File: src/rtl/uart_line_scheduler.sv
// rtl/uart_line_scheduler.sv - per-core byte FIFOs feeding one UART, whole lines granted round-robin; optional idle flush under UART_SCHED_TIMEOUT_EN
module uart_line_scheduler #(
  parameter int CORE_NUMS      = 4,
  parameter int CORE_NUMS_BITS = 2,
  parameter int FIFO_DEPTH     = 16,
  parameter int TIMEOUT        = 1024
) (
  input  logic                        clk_i,
  input  logic                        rst_ni,
  input  logic [CORE_NUMS-1:0]        core_wr_i,
  input  logic [8*CORE_NUMS-1:0]      core_data_i,
  output logic [CORE_NUMS-1:0]        core_full_o,
  output logic [CORE_NUMS-1:0]        core_ovf_o,
  output logic                        tx_valid_o,
  output logic [7:0]                  tx_data_o,
  input  logic                        tx_ready_i,
  output logic [CORE_NUMS_BITS-1:0]   owner_o
);

  localparam int PTR_W = (FIFO_DEPTH > 1) ? $clog2(FIFO_DEPTH) : 1;
  localparam int CNT_W = $clog2(FIFO_DEPTH + 1);

  typedef enum logic [1:0] {S_IDLE, S_GRANT, S_SEND} state_t;

  state_t                    r_state;
  state_t                    w_state_nxt;

  logic [7:0]                r_mem    [CORE_NUMS][FIFO_DEPTH];
  logic [PTR_W-1:0]          r_wr_ptr [CORE_NUMS];
  logic [PTR_W-1:0]          r_rd_ptr [CORE_NUMS];
  logic [CNT_W-1:0]          r_count  [CORE_NUMS];
  logic [CNT_W-1:0]          r_line   [CORE_NUMS];
  logic [CORE_NUMS-1:0]      r_ovf;
  logic [CORE_NUMS_BITS-1:0] r_owner;
  logic [7:0]                r_tx_data;

  logic [CORE_NUMS-1:0]      w_accept;
  logic [CORE_NUMS-1:0]      w_pop;
  logic [CORE_NUMS-1:0]      w_elig;
  logic [CORE_NUMS-1:0]      w_to_hit;
  logic                      w_found;
  logic [CORE_NUMS_BITS-1:0] w_pick;
  logic                      w_xfer;
  logic                      w_last;
  logic                      w_grant;
  logic                      w_load;
  logic                      w_advance;
  logic [7:0]                w_head;
  logic [7:0]                w_next;
  logic [PTR_W-1:0]          w_rd_next;

  assign tx_data_o  = r_tx_data;
  assign owner_o    = r_owner;
  assign core_ovf_o = r_ovf;

  // head byte of the granted FIFO and the byte behind it, for back-to-back sending
  assign w_head    = r_mem[r_owner][r_rd_ptr[r_owner]];
  assign w_rd_next = r_rd_ptr[r_owner] + PTR_W'(1);
  assign w_next    = r_mem[r_owner][w_rd_next];

  // per-core full, write acceptance (on registered count), pop and eligibility
  always_comb begin
    core_full_o = '0;
    w_accept    = '0;
    w_pop       = '0;
    w_elig      = '0;
    for (int k = 0; k < CORE_NUMS; k++) begin
      core_full_o[k] = (r_count[k] == CNT_W'(FIFO_DEPTH));
      w_accept[k]    = core_wr_i[k] && !core_full_o[k];
      w_pop[k]       = w_xfer && (r_owner == CORE_NUMS_BITS'(k));
      w_elig[k]      = (r_line[k] != '0) || core_full_o[k] || w_to_hit[k];
    end
  end

  // round-robin search starting at the core after the last owner
  always_comb begin
    w_found = 1'b0;
    w_pick  = r_owner;
    for (int i = 1; i <= CORE_NUMS; i++) begin
      if (!w_found && w_elig[(int'(r_owner) + i) % CORE_NUMS]) begin
        w_found = 1'b1;
        w_pick  = CORE_NUMS_BITS'((int'(r_owner) + i) % CORE_NUMS);
      end
    end
  end

  // FSM state register
  always_ff @(posedge clk_i) begin
    if (!rst_ni) r_state <= S_IDLE;
    else         r_state <= w_state_nxt;
  end

  // FSM next state: a grant holds until a newline or an empty FIFO ends it
  always_comb begin
    w_state_nxt = r_state;
    case (r_state)
      S_IDLE:  if (w_found) w_state_nxt = S_GRANT;
      S_GRANT: w_state_nxt = S_SEND;
      S_SEND:  if (w_xfer && w_last) w_state_nxt = S_IDLE;
      default: w_state_nxt = S_IDLE;
    endcase
  end

  // FSM outputs and datapath controls
  always_comb begin
    tx_valid_o = (r_state == S_SEND);
    w_xfer     = tx_valid_o && tx_ready_i;
    w_last     = (r_tx_data == 8'h0A) || (r_count[r_owner] == CNT_W'(1));
    w_grant    = (r_state == S_IDLE) && w_found;
    w_load     = (r_state == S_GRANT);
    w_advance  = w_xfer && !w_last;
  end

  // owner and offered byte; the byte only changes on load or after a transfer
  always_ff @(posedge clk_i) begin
    if (!rst_ni) begin
      r_owner   <= CORE_NUMS_BITS'(CORE_NUMS - 1);
      r_tx_data <= 8'h00;
    end else begin
      if (w_grant) r_owner <= w_pick;
      if (w_load)         r_tx_data <= w_head;
      else if (w_advance) r_tx_data <= w_next;
    end
  end

  // FIFO storage, left unreset; pointers and counts define its contents
  always_ff @(posedge clk_i) begin
    for (int k = 0; k < CORE_NUMS; k++) begin
      if (w_accept[k]) r_mem[k][r_wr_ptr[k]] <= core_data_i[8*k +: 8];
    end
  end

  // FIFO pointers, occupancy, newline counts and sticky overflow
  always_ff @(posedge clk_i) begin
    for (int k = 0; k < CORE_NUMS; k++) begin
      if (!rst_ni) begin
        r_wr_ptr[k] <= '0;
        r_rd_ptr[k] <= '0;
        r_count[k]  <= '0;
        r_line[k]   <= '0;
        r_ovf[k]    <= 1'b0;
      end else begin
        if (w_accept[k]) r_wr_ptr[k] <= r_wr_ptr[k] + PTR_W'(1);
        if (w_pop[k])    r_rd_ptr[k] <= r_rd_ptr[k] + PTR_W'(1);
        case ({w_accept[k], w_pop[k]})
          2'b10:   r_count[k] <= r_count[k] + CNT_W'(1);
          2'b01:   r_count[k] <= r_count[k] - CNT_W'(1);
          default: r_count[k] <= r_count[k];
        endcase
        case ({w_accept[k] && (core_data_i[8*k +: 8] == 8'h0A),
               w_pop[k] && (r_tx_data == 8'h0A)})
          2'b10:   r_line[k] <= r_line[k] + CNT_W'(1);
          2'b01:   r_line[k] <= r_line[k] - CNT_W'(1);
          default: r_line[k] <= r_line[k];
        endcase
        if (core_wr_i[k] && core_full_o[k]) r_ovf[k] <= 1'b1;
      end
    end
  end

`ifdef UART_SCHED_TIMEOUT_EN
  localparam int TO_W = $clog2(TIMEOUT + 1);

  logic [TO_W-1:0] r_to_cnt [CORE_NUMS];

  // idle-partial-line timers; saturate at TIMEOUT, cleared by a write or a grant
  always_ff @(posedge clk_i) begin
    for (int k = 0; k < CORE_NUMS; k++) begin
      if (!rst_ni) begin
        r_to_cnt[k] <= '0;
      end else if (core_wr_i[k] || (w_grant && (w_pick == CORE_NUMS_BITS'(k))) ||
                   (r_count[k] == '0) || (r_line[k] != '0)) begin
        r_to_cnt[k] <= '0;
      end else if (r_to_cnt[k] != TO_W'(TIMEOUT)) begin
        r_to_cnt[k] <= r_to_cnt[k] + TO_W'(1);
      end
    end
  end

  // a saturated timer makes the partial line eligible for flushing
  always_comb begin
    w_to_hit = '0;
    for (int k = 0; k < CORE_NUMS; k++) begin
      w_to_hit[k] = (r_to_cnt[k] == TO_W'(TIMEOUT));
    end
  end
`else
  assign w_to_hit = '0;
`endif

endmodule

File: config.mk
export PLATFORM = ihp-sg13g2
export DESIGN_NAME = uart_line_scheduler
export DESIGN_NICKNAME = d
export VERILOG_FILES = /design/src/rtl/uart_line_scheduler.sv
export SDC_FILE = /design/constraint.sdc
export NUM_CORES = 1
export LEC_CHECK = 0
export BUFFER_PORTS_ARGS = -buffer_cell sg13g2_buf_2
export CAP_MARGIN = 20
export CORE_MARGIN = 20
export CORE_UTILIZATION = 50
export CTS_CLUSTER_SIZE = 4
export DETAILED_ROUTE_END_ITERATION = 16
export HOLD_SLACK_MARGIN = 0.12
export PLACE_DENSITY = 0.68
export SYNTH_ARGS = -nofsm -noshare
export SYNTH_HDL_FRONTEND = slang
export SYNTH_SLANG_ARGS = --single-unit
File: constraint.sdc
create_clock -name clk_i -period 2.7 [get_ports clk_i]
set_input_delay 0.54 -clock clk_i [delete_from_list [all_inputs] [get_ports clk_i]]
set_output_delay 0.54 -clock clk_i [all_outputs]
set_load 0.03 [all_outputs]
After elaboration in Yosys (flattened, before gate mapping)

Memory sizes are Yosys's and may differ from the RTL's. A register that Yosys moved wholly into a read port is not among the register bits.
Cells that the tools add are included.

Shift operators: 0
Bitwise operators: 42
Reduce and logical (&&, ||, !) cells: 66
Magnitude comparators: 14
Mux-type cells: 178
Equality and inequality tests: 33
Divide/modulo/power cells: 0
$add $sub $neg: 29
Multipliers: 0

Operators with widths:

| kind                | count |
|---|---|
| $mux 128            | 4 |
| $demux 8 s4         | 4 |
| $mux 5              | 24 |
| $mux 1              | 109 |
| $mux 8              | 10 |
| $bmux 8 s4          | 2 |
| $add 5x1->5 const B | 8 |
| $eq 8x4->1 const B  | 5 |
| $sub 5x1->5 const B | 8 |
| $add 4x1->4 const B | 9 |
| $mux 4              | 8 |
| $or 1x1->1          | 32 |
| $logic_and 1x1->1   | 31 |
| $ge 5x5->1 const B  | 6 |
| $not 4->5           | 6 |
| $mux 2              | 12 |
| $reduce_or 2->1     | 12 |
| $eq 2x2->1 const B  | 11 |
| $eq 2x1->1 const B  | 10 |
| $eq 5x5->1 const B  | 4 |
| $lt 5x1->1 const B  | 4 |
| $reduce_bool 5->1   | 4 |
| $lt 3x4->1 const B  | 4 |
| $bmux 1 s2          | 4 |
| 13 further kinds    | 31 |

ROM bits: 0
Output and inout port bits: 19
Bits in latches: 0
RAM bits: 584
Memories: 5
Register bits after elaboration: 16
Input port bits: 39
Logic and storage cells: 374

Memories:

| memory   | depth | width | rd ports | clocked after Yosys merged registers in | wr ports | RTL line | text |
|---|---|---|---|---|---|---|---|
| r_mem    | 4     | 128   | 1        | 1                                       | 4        | 28       | `logic [7:0] r_mem [CORE_NUMS][FIFO_DEPTH];` |
| r_count  | 4     | 5     | 5        | 1                                       | 4        | 31       | `logic [CNT_W-1:0] r_count [CORE_NUMS];` |
| r_line   | 4     | 5     | 4        | 0                                       | 4        | 32       | `logic [CNT_W-1:0] r_line [CORE_NUMS];` |
| r_rd_ptr | 4     | 4     | 5        | 1                                       | 4        | 30       | `logic [PTR_W-1:0] r_rd_ptr [CORE_NUMS];` |
| r_wr_ptr | 4     | 4     | 4        | 0                                       | 4        | 29       | `logic [PTR_W-1:0] r_wr_ptr [CORE_NUMS];` |

Longest topological paths before layout

Gate-level depths: netlist of the first run.

Depth after elaboration: 20
Gate-level depth with buffers: 12
Depth with buffers taken out: 8

Worst setup path after synthesis of the first run

Ideal clock, no wire load.

Path kind: input to register
Start point: input port core_data_i[2]
End point: memory r_line[0][3] (netlist name)
Stages on the path: 10
Buffers on the path: 2
Arrival time: 1.579 ns
Slack: 1.004 ns
Library setup time: 0.117 ns
Required time: 2.583 ns
Cell sequence: buf_2 -> nor4_1 -> nand4_1 -> nor2_2 -> and4_1 -> buf_1 -> nand2_1 -> o21ai_1 -> xor2_1 -> and2_1

RTL lines:

| what               | RTL line | text |
|---|---|---|
| start: declaration | 11       | `input logic [8*CORE_NUMS-1:0] core_data_i,` |
| end: declaration   | 32       |  |

==> results of run 1 <==
==> registers in the layout, indices dropped and copies added (netlist names), named ones only <==
| register | flops |
|---|---|
| r_rd_ptr | 16 |
| owner_o | 2 |
| core_ovf_o | 4 |
| r_count | 20 |
| r_line | 20 |
| r_state | 2 |
| r_wr_ptr | 16 |
| tx_data_o | 8 |
| r_mem | 512 |
==> layout make-up <==
cell class	count	area, µm²
inverter	28	158
clock buffer	209	9480
multi-input combinational	1440	23100
timing repair buffer	280	2200
fill	4903	40700
sequential	602	29500
tie	602	4370
clock inverter	1	7.26
==> cell usage in the layout (no fill, tap or decap), types with 50 or more instances in the layout <==
cell      instances
buf_16          209
tiehi           602
mux4_1          162
nor2_1          151
mux2_1          557
buf_2            74
o21ai_1          66
a21oi_1          50
nand2_1          98
buf_1           203
dfrbpq_1        602
==> routing by layer <==
layer | GRT usage [%] | routed length [µm]
Metal5 | 0 | 84
Metal4 | 0.527 | 5980
Metal3 | 20.4 | 60500
Metal2 | 29.5 | 67100
==> power by group <==
part	total (W)	internal, W	switching [W]
clock network	0.0152	0.0112	0.00396
logic	0.00433	0.00240	0.00193
registers	0.0137	0.0133	0.000415
==> Yosys cell counts (18+ instances only) <==
master / instances / area share, %
dfrbpq_1: 602 / 53
buf_4: 35 / 0.91
mux4_1: 162 / 11
nor3_1: 27 / 0.44
and2_1: 34 / 0.56
nand2_1: 98 / 1.3
nand2b_1: 38 / 0.62
xor2_1: 23 / 0.60
a21oi_1: 50 / 0.82
buf_2: 85 / 1.4
a22oi_1: 18 / 0.35
inv_1: 27 / 0.26
nand3_1: 29 / 0.47
xnor2_1: 44 / 1.1
nor2b_1: 36 / 0.59
o21ai_1: 66 / 1.1
nor2_1: 151 / 2.0
mux2_1: 557 / 18
buf_1: 148 / 1.9
==> worst max-delay path by stage <==
stage | startpoint | cells past startpoint | slack [ps] | to
after global routing | flop | 11 | 300 | tx_data_o[3]$_SDFFE_PN0P_
after detailed placement | core_data_i[31] | 9 | 120 | r_line[3][4]$_DFFE_PP_
after global placement | core_data_i[31] | 9 | 160 | r_line[3][4]$_DFFE_PP_
after CTS | flop | 11 | 400 | tx_data_o[0]$_SDFFE_PN0P_
final | flop | 11 | 410 | tx_data_o[0]$_SDFFE_PN0P_
after floorplan | core_data_i[2] | 10 | 1000 | r_line[0][3]$_DFFE_PP_
==> cells by family after synthesis <==
kind of cell / after synthesis
mux: 719
flops: 602
simple gates: 503
buf+inv: 312
compound gates: 151
xor+xnor: 67
other cells: 1
==> through the flow <==
stage	power [W]	instance area, µm²
final	0.0333	68800
after global routing	0.0340	68800
after CTS	0.0332	68800
after detailed placement	0.0181	59400
after global placement	0.0180	59400
after floorplan	0.0170	59900
==> worst max-delay path, stage by stage, from the launching register on <==
cell      delay (ps)
dfrbpq_1         230
buf_2            260
buf_8            160
buf_1            290
buf_1            300
mux4_1           220
mux2_1           220
nand2b_1         140
o21ai_1           60
a221oi_1         100
a22oi_1          120
a21oi_1           80
==> summary.txt, run 1 <==
Die
  • Die Y: 373 µm
  • Core footprint: 110,000 µm²
  • Die area: 139,000 µm²
  • Die width: 373 µm
  • Io pins: 58
  • Initial core utilization: 50.7%
  • # Taps: 0
  • Rows: 87

STA
  • Final period util: 84.7%
  • Peak Freq: 0.437 GHz
  • Max-fanout violation count: 1
  • Slew Limit Fails: 0
  • Fin crit period: 2290 ps
  • Setup TNS: 0 ps
  • Slew HR: 72.2%
  • Fin Hold WS: 281 ps
  • Worst-Margin Slew: 697 ps
  • Setup WS post-layout: 414 ps
  • RSZ-0062 raised after global routing: false
  • Clk_skew: 25.0 ps
  • Hold Fails Final Rpt: 0
  • Final setup vio count: 0

Clock network
  • # clock sinks: 602
  • CTS Hold Buffers Added: 0
  • Num CTS Buffers: 200
  • Bufs on Longest Clock Path: 4
  • Root Buffer: buf_16
  • H-tree levels: 5
  • Clock-pin slew on the worst setup and hold paths: 20 ps
  • Postcts setup bufs: 0
  • Clock Latency Late Sink: 410 ps
  • Post-CTS Resized: 0
  • TritonCTS clock tree: done

Global routing
  • Largest net degree at the start of global routing: 17
  • All-Layer GR Usage: 12.4%
  • Initial antenna violation count: 1
  • GRT overflow: 0
  • Global-route wire length before repair: 189,000 µm
  • Vias in the first global route: 21.4k

Synth
  • Sequential area share after synthesis: 53.1%
  • Xor-xnor portion of the synthesized cell area: 1.75%
  • Number of synthesized register bits: 602
  • Synth Area per Inst: 23.6 µm²
  • Mapped Cells: 2,355
  • Synth cell types: 40
  • Post-synthesis instance area: 55,500 µm²
  • Synth warn: 1
  • Simple-gate area share of the yosys netlist: 7.92%
  • Top_reg_cell synth: dfrbpq_1
  • Post-synthesis mux area share: 29.3%
  • Largest family of logic cells by synthesized area: multiplexers
  • Compound-gate portion of the synthesized area: 2.67%

Finish
  • Area Growth Syn to Fin: 23.9%
  • Finished Layout Cells: 3,162
  • Fraction of layout cells with a size suffix above 1: 9.80%
  • Number of diodes: 0
  • Core Util, Final: 62.8%
  • Nets: 3,193

Power
  • Leakage: 3130 nW
  • Peak supply drop: 0.00719 V
  • Pwr Density: 483 nW/µm²

Routing
  • Routed len/inst: 42.3 µm
  • Initial DRC count: 1,501
  • Drt drc: 0
  • DR vias/cell: 6.60
  • Final wirelength: 134,000 µm
  • Via count: 20.9k
  • Remaining antenna violation count: 0
  • 1st-pass router iterations: 5

Run
  • Max-cap viol count: 0

Placement
  • Post-placement cell count: 2,952
  • Final GP Congestion: 0.527
  • DP Wirelength: 101,000 µm
  • Buffers on Ports: 57
  • Pre-CTS WS: 116 ps

Hold path
  • Worst Hold Launch: core_ovf_o[0]$_SDFFE_PN0P_
  • Hold Crit Class: flop to flop
  • Worst hold endpoint: core_ovf_o[0]$_SDFFE_PN0P_
  • Worst Hold Depth: 2

Setup path
  • FF-to-FF End: tx_data_o[0]$_SDFFE_PN0P_
  • R2r setup slk: 410 ps
  • Crit Path Class: flop to flop
  • WP data arrival: 2580 ps
  • CP Launch Type: flop
  • R2r worst-path depth: 11
  • Max FO, Critical Path: 8
  • Crit path capture type: flop
  • WP data required: 2990 ps

Run status
  • Failing checks: fanout limit
  • Status: finished, violations left
Note: power is estimated with default switching activity, not from simulation.
==> run 2: changes to the inputs <==
PLACE_DENSITY = 0.71   (was 0.68)
clock period = 1.8 ns   (was 2.7 ns; I/O delays follow)
==> run 2 against run 1 <==
  * Die area stayed put
  * Maximum frequency up 31%
  * Critical path depth decreased by 1
  * Final area up 3.1%
  * Final cell count rose by 4.8%
  * Core utilization up 2.0 points
  * The run still ends with fanout limit unresolved
  * Setup slack lost 360 ps
==> summary.txt, run 2 (synthesis results as in run 1) <==
Run status
  • Status: finished, violations left (unchanged)
  • Failing checks: fanout limit (unchanged)

Run
  • Max-cap viol count: 0 (unchanged)

Die
  • Die width: 373 µm (unchanged)
  • Initial core utilization: 50.7% (unchanged)
  • Core footprint: 110,000 µm² (unchanged)
  • Io pins: 58 (unchanged)
  • Die Y: 373 µm (unchanged)
  • Die area: 139,000 µm² (unchanged)
  • Rows: 87 (unchanged)
  • # Taps: 0 (unchanged)

Clock network
  • TritonCTS clock tree: done (unchanged)
  • H-tree levels: 5 (unchanged)
  • Clock Latency Late Sink: 410 ps (about the same)
  • Root Buffer: buf_16 (unchanged)
  • Bufs on Longest Clock Path: 4 (unchanged)
  • # clock sinks: 602 (unchanged)
  • Clock-pin slew on the worst setup and hold paths: 20 ps (about the same)
  • Num CTS Buffers: 200 (unchanged)

Power
  • Int Pwr: 0.0408 W (was 0.0269 W)
  • Leakage: 3030 nW (was 3130 nW)
  • Pwr Density: 709 nW/µm² (was 483 nW/µm²)
  • Peak supply drop: 0.00783 V (was 0.00719 V)
  • Flop pwr share: 41.0% (was 41.3%)
  • Psw: 0.00958 W (was 0.00631 W)
  • Logic pwr share: 13.9% (was 13.0%)
  • Clock power frac: 45.2% (was 45.6%)
  • Sw Share: 19.0% (about the same)

Setup path
  • CP max-delay cell: mux4_1 (was buf_1)
  • R2r setup slk: 50 ps (was 410 ps)
  • Crit-path leading delay family: multiplexers (was buffers and inverters)
  • Max FO, Critical Path: 8 (unchanged)
  • Worst path bufs/invs: 4 (unchanged)
  • WP data arrival: 2000 ps (was 2580 ps)
  • Critical-path cell list: mux4_1 > buf_8 > buf_8 > buf_4 > buf_2 > mux2_1 > mux4_1 > mux2_1 > nor2_1 > nor4_2 (was buf_2 > buf_8 > buf_1 > buf_1 > mux4_1 > mux2_1 > nand2b_1 > o21ai_1 > a221oi_1 > a22oi_1 > a21oi_1)
  • WP data required: 2050 ps (was 2990 ps)
  • Critical path's largest stage delay: 290 ps (was 300 ps)
  • CP Launch Type: flop (unchanged)
  • Crit Path Class: flop to flop (unchanged)
  • Crit path capture type: flop (unchanged)

Routing
  • DR vias/cell: 6.51 (was 6.60)
  • Final wirelength: 139,000 µm (was 134,000 µm)
  • 1st-pass router iterations: 5 (unchanged)
  • Drt drc: 0 (unchanged)
  • Routed Metal2 length: 68,200 µm (was 67,100 µm)
  • Metal3 routed WL: 62,600 µm (was 60,500 µm)
  • Routed len/inst: 41.8 µm (was 42.3 µm)
  • Metal4 routed WL: 7470 µm (was 5980 µm)
  • Initial DRC count: 1,532 (was 1,501)
  • Remaining antenna violation count: 0 (unchanged)
  • Via count: 21.6k (was 20.9k)

STA
  • Slew HR: 79.9% (was 72.2%)
  • Hold Fails Final Rpt: 0 (unchanged)
  • Final setup vio count: 0 (unchanged)
  • Peak Freq: 0.572 GHz (was 0.437 GHz)
  • Final period util: 97.1% (was 84.7%)
  • Setup TNS: 0 ps (unchanged)
  • Clk_skew: 21.2 ps (was 25.0 ps)
  • Worst-Margin Slew: 505 ps (was 697 ps)
  • Fin crit period: 1750 ps (was 2290 ps)
  • Slew Limit Fails: 0 (unchanged)
  • Max-fanout violation count: 1 (unchanged)

Finish
  • Largest register FFs: 512 (unchanged)
  • Final Cell Area: 71,000 µm² (was 68,800 µm²)
  • Reg area: 29,500 µm² (about the same)
  • Fraction of layout cells with a size suffix above 1: 13.5% (was 9.80%)
  • Commonest non-fill, non-tap cells in the layout: tiehi (602), dfrbpq_1 (599), mux2_1 (554), buf_1 (223), buf_16 (211) (was dfrbpq_1 (602), tiehi (602), mux2_1 (557), buf_16 (209), buf_1 (203))
  • Area Growth Syn to Fin: 27.8% (was 23.9%)
  • Most common cell after layout, fill and taps aside: tiehi
  • Area occupied by multi-input gates: 23,200 µm² (was 23,100 µm²)
  • Number of diodes: 0 (unchanged)
  • Number of fill cells in the layout: 4,818 (was 4,903)
  • Nets: 3,344 (was 3,193)

Global routing
  • Largest net degree at the start of global routing: 17 (unchanged)
  • All-Layer GR Usage: 12.8% (was 12.4%)
  • Global-route wire length before repair: 196,000 µm (was 189,000 µm)
  • Vias in the first global route: 22.2k (was 21.4k)
  • Initial antenna violation count: 0 (was 1)
  • GRT overflow: 0 (unchanged)

Placement
  • Buffers on Ports: 57 (unchanged)
  • Placed Area: 61,200 µm² (was 59,400 µm²)
  • DP Wirelength: 104,000 µm (was 101,000 µm)
  • Final GP Congestion: 0.589 (was 0.527)

Hold path
  • Hold Crit Class: input pin to flop (was flop to flop)
run 2: area by class of cell:
| cell class | count | area share, % |
|---|---|---|
| flip-flops and latches | 602 | 41.5 |
| multi-input cells | 1440 | 32.6 |
| tie cells | 602 | 6.15 |
| clock buffers | 209 | 13.4 |
| repair buffers | 431 | 6.09 |
| clock inverters | 1 | 0.0102 |
| inverters | 28 | 0.222 |
run 2: metrics by stage:
| stage | hold WS, ps | total power, W | std cells | util, % | worst slack [ps] |
|---|---|---|---|---|---|
| finish | 190 | 0.0503 | 3313 | 64.8 | 52.2 |
| global route | 121 | 0.0514 | 3313 | 64.8 | -1.04 |
| CTS | 121 | 0.0502 | 3299 | 64.6 | 30.1 |
| detailed placement | 278 | 0.0275 | 3086 | 55.9 | -433 |
| global placement | 272 | 0.0274 | 3086 | 55.9 | -396 |
| floorplan | 262 | 0.0256 | 2956 | - | 225 |
run 2: layer usage:
metal	vias to the layer above	part of all wire [%]	track usage [%]
Metal3	798	45	21.2
Metal1	10351	-	-
Metal4	27	5.4	0.996
Metal2	10404	49	30.1
Metal5	-	0.20	0.0393
run 2: worst register-to-register path, stage by stage, from the launching register on:
cell and delay, ps:
dfrbpq_2 240, mux4_1 290, buf_8 120, buf_8 110
buf_4 110, buf_2 110, mux2_1 150, mux4_1 160
mux2_1 110, nor2_1 50, nor4_2 160
run 2: final timing paths:
path,start,to,depth (start not counted)
max reg2reg,flop,tx_data_o[6]$_SDFFE_PN0P_,10
min,core_wr_i[1],core_ovf_o[1]$_SDFFE_PN0P_,3
min reg2reg,core_ovf_o[0]$_SDFFE_PN0P_,core_ovf_o[0]$_SDFFE_PN0P_,2
max,flop,tx_data_o[6]$_SDFFE_PN0P_,10
run 2: repair_timing:
| item | 4_1_cts | 5_1_grt |
|---|---|---|
| pin swaps | 0 | 3 |
| hold buffers | 2 | 5 |
| gates cloned | 0 | 0 |
| setup buffers | 1 | 9 |
| resized for setup | 2 | 23 |
| setup endpoints to repair | 5 | 46 |
| endpoints found under the hold margin | 2 | 5 |
run 2: power groups by stage:
stage	logic, W	clock network, W	registers (W)
floorplan	0.00509	0	0.0205
global placement	0.00672	0	0.0206
detailed placement	0.00677	0	0.0207
CTS	0.00685	0.0227	0.0206
global route	0.00732	0.0234	0.0207
finish	0.00698	0.0227	0.0206
==> run 3: changes to the inputs <==
CORE_MARGIN = not set   (was 20)
==> run 3 against run 2 <==
  * The flow still finishes with violations (fanout limit)
  * Clock skew down 3.1 ps
  * Total power up 0.11%
  * Sequential share of layout area about the same
  * Largest power group unchanged
  * Setup slack better by 11 ps
  * Sequential cell count unchanged
  * Core utilization up 0.055 points
  * Largest cell class unchanged
  * Highest routed layer unchanged
  * Critical endpoint is now tx_data_o[2]$_SDFFE_PN0P_
  * Non-clock buffer count shrank 12
  * Via count fell by 0.43%
  * Global-route usage rose by 0.32 points
  * Final cell count is 0.36% lower
  * Maximum frequency up 0.64%
==> summary.txt, run 3 (synthesis results as in run 1) <==
Setup path
  • Crit Path Class: flop to flop (unchanged)
  • WP data required: 2070 ps (was 2050 ps)
  • WP data arrival: 2010 ps (was 2000 ps)
  • Max FO, Critical Path: 8 (unchanged)
  • R2r worst-path depth: 10 (unchanged)
  • Crit path capture type: flop (unchanged)
  • CP Launch Type: flop (unchanged)

STA
  • Slew HR: 79.8% (was 79.9%)
  • RSZ-0062 raised after global routing: true
  • Fin crit period: 1740 ps (was 1750 ps)
  • Hold Fails Final Rpt: 0 (unchanged)
  • Max-fanout violation count: 1 (unchanged)
  • Slew Limit Fails: 0 (unchanged)
  • Final period util: 96.5% (was 97.1%)
  • Setup TNS: 0 ps (unchanged)
  • Worst-Margin Slew: 505 ps (about the same)
  • Clk_skew: 18.0 ps (was 21.2 ps)
  • Final setup vio count: 0 (unchanged)
  • Peak Freq: 0.576 GHz (was 0.572 GHz)

Global routing
  • Global-route wire length before repair: 197,000 µm (was 196,000 µm)
  • GRT overflow: 0 (unchanged)
  • Largest net degree at the start of global routing: 17 (unchanged)
  • Vias in the first global route: 22.1k (was 22.2k)
  • Initial antenna violation count: 0 (unchanged)
  • All-Layer GR Usage: 13.2% (was 12.8%)

Routing
  • Routed len/inst: 42.1 µm (was 41.8 µm)
  • Via count: 21.5k (was 21.6k)
  • Routed Metal2 length: 69,600 µm (was 68,200 µm)
  • Drt drc: 0 (unchanged)
  • Metal4 routed WL: 6820 µm (was 7470 µm)
  • Initial DRC count: 1,578 (was 1,532)
  • Final wirelength: 139,000 µm (about the same)
  • Remaining antenna violation count: 0 (unchanged)
  • Metal3 routed WL: 62,300 µm (was 62,600 µm)
  • 1st-pass router iterations: 5 (unchanged)
  • DR vias/cell: 6.51 (about the same)

Finish
  • Commonest non-fill, non-tap cells in the layout: tiehi (602), dfrbpq_1 (600), mux2_1 (553), buf_16 (214), buf_1 (213) (was tiehi (602), dfrbpq_1 (599), mux2_1 (554), buf_1 (223), buf_16 (211))
  • Area Growth Syn to Fin: 27.8% (about the same)
  • Area occupied by multi-input gates: 23,200 µm² (about the same)
  • Reg area: 29,500 µm² (about the same)
  • Number of diodes: 0 (unchanged)
  • Largest register FFs: 512 (unchanged)
  • Number of fill cells in the layout: 4,788 (was 4,818)
  • Most common cell after layout, fill and taps aside: tiehi (unchanged)
  • Fraction of layout cells with a size suffix above 1: 13.5% (about the same)
  • Nets: 3,332 (was 3,344)
  • Core Util, Final: 64.9% (was 64.8%)

Hold path
  • Worst Hold Launch: core_wr_i[2] (was core_wr_i[1])
  • Hold Crit Class: input pin to flop (unchanged)
  • Worst Hold Depth: 3 (unchanged)

Die
  • Die area: 136,000 µm² (was 139,000 µm²)
  • Rows: 87 (unchanged)
  • Die Y: 368 µm (was 373 µm)
  • Die width: 368 µm (was 373 µm)
  • # Taps: 0 (unchanged)
  • Io pins: 58 (unchanged)
  • Core footprint: 109,000 µm² (was 110,000 µm²)
  • Initial core utilization: 50.8% (was 50.7%)

Clock network
  • # clock sinks: 602 (unchanged)
  • Clock Latency Late Sink: 410 ps (about the same)
  • Num CTS Buffers: 200 (unchanged)
  • Clock-pin slew on the worst setup and hold paths: 20 ps (about the same)
  • Root Buffer: buf_16 (unchanged)
  • Bufs on Longest Clock Path: 4 (unchanged)
  • TritonCTS clock tree: done (unchanged)
  • H-tree levels: 5 (unchanged)

Power
  • Pwr Density: 710 nW/µm² (was 709 nW/µm²)
  • Peak supply drop: 0.0619 V (was 0.00783 V)
  • Leakage: 3020 nW (was 3030 nW)

Placement
  • DP Wirelength: 105,000 µm (was 104,000 µm)
  • Final GP Congestion: 0.599 (was 0.589)
  • Buffers on Ports: 57 (unchanged)

Run
  • Max-cap viol count: 0 (unchanged)

Run status
  • Status: finished, violations left (unchanged)
  • Failing checks: fanout limit (unchanged)
## run 3: report_power, final
group / switching [W] / total [W] / internal [W]
clock network: 0.00594 / 0.0228 / 0.0168
logic: 0.00295 / 0.00699 / 0.00404
registers: 0.000643 / 0.0206 / 0.0200
## run 3: layer usage
metal / track usage [%] / vias up / share of wire (%)
Metal5: 0 / - / 0.10
Metal4: 1.18 / 25 / 4.9
Metal3: 21.3 / 693 / 45
Metal2: 31.2 / 10423 / 50
Metal1: - / 10347 / -
## run 3: cell type report
class                           instances  area share (%)
Clock inverter                          1          0.0102
Inverter                               28           0.222
Sequential cell                       602            41.6
Multi-Input combinational cell       1440            32.7
Clock buffer                          209            13.4
Tie cell                              602            6.16
Timing Repair Buffer                  419            6.03
## run 3: stage by stage
step	worst slack (ps)	std cells	power, W	hold WS, ps	area (µm²)
3_3_place_gp	7.83	3084	0.0274	272	61300
2_1_floorplan	225	2956	0.0256	262	59900
6_report	63.2	3301	0.0504	182	71000
4_1_cts	7.25	3296	0.0502	126	70900
3_5_place_dp	-31.6	3084	0.0275	276	61300
5_1_grt	-5.39	3301	0.0514	138	71000
## run 3: critical path, stage by stage, from the launching register on
cell and delay [ps]:
dfrbpq_2 220, buf_8 120, buf_8 110, buf_8 110, buf_4 120, mux4_1 330
mux4_1 230, a22oi_1 100, inv_1 70, a221oi_1 110, a21oi_1 90
## run 3: final timing paths
check | end | slack [ps]
max | tx_data_o[2]$_SDFFE_PN0P_ | 60
min | core_ovf_o[2]$_SDFFE_PN0P_ | 180
max reg2reg | tx_data_o[2]$_SDFFE_PN0P_ | 60
min reg2reg | core_ovf_o[0]$_SDFFE_PN0P_ | 280
## run 3: timing repair
item	4_1_cts	5_1_grt
hold buffers	2	2
setup buffers	0	3
hold endpoints to repair	2	2
gates resized for setup	1	17
setup endpoints to repair	1	39
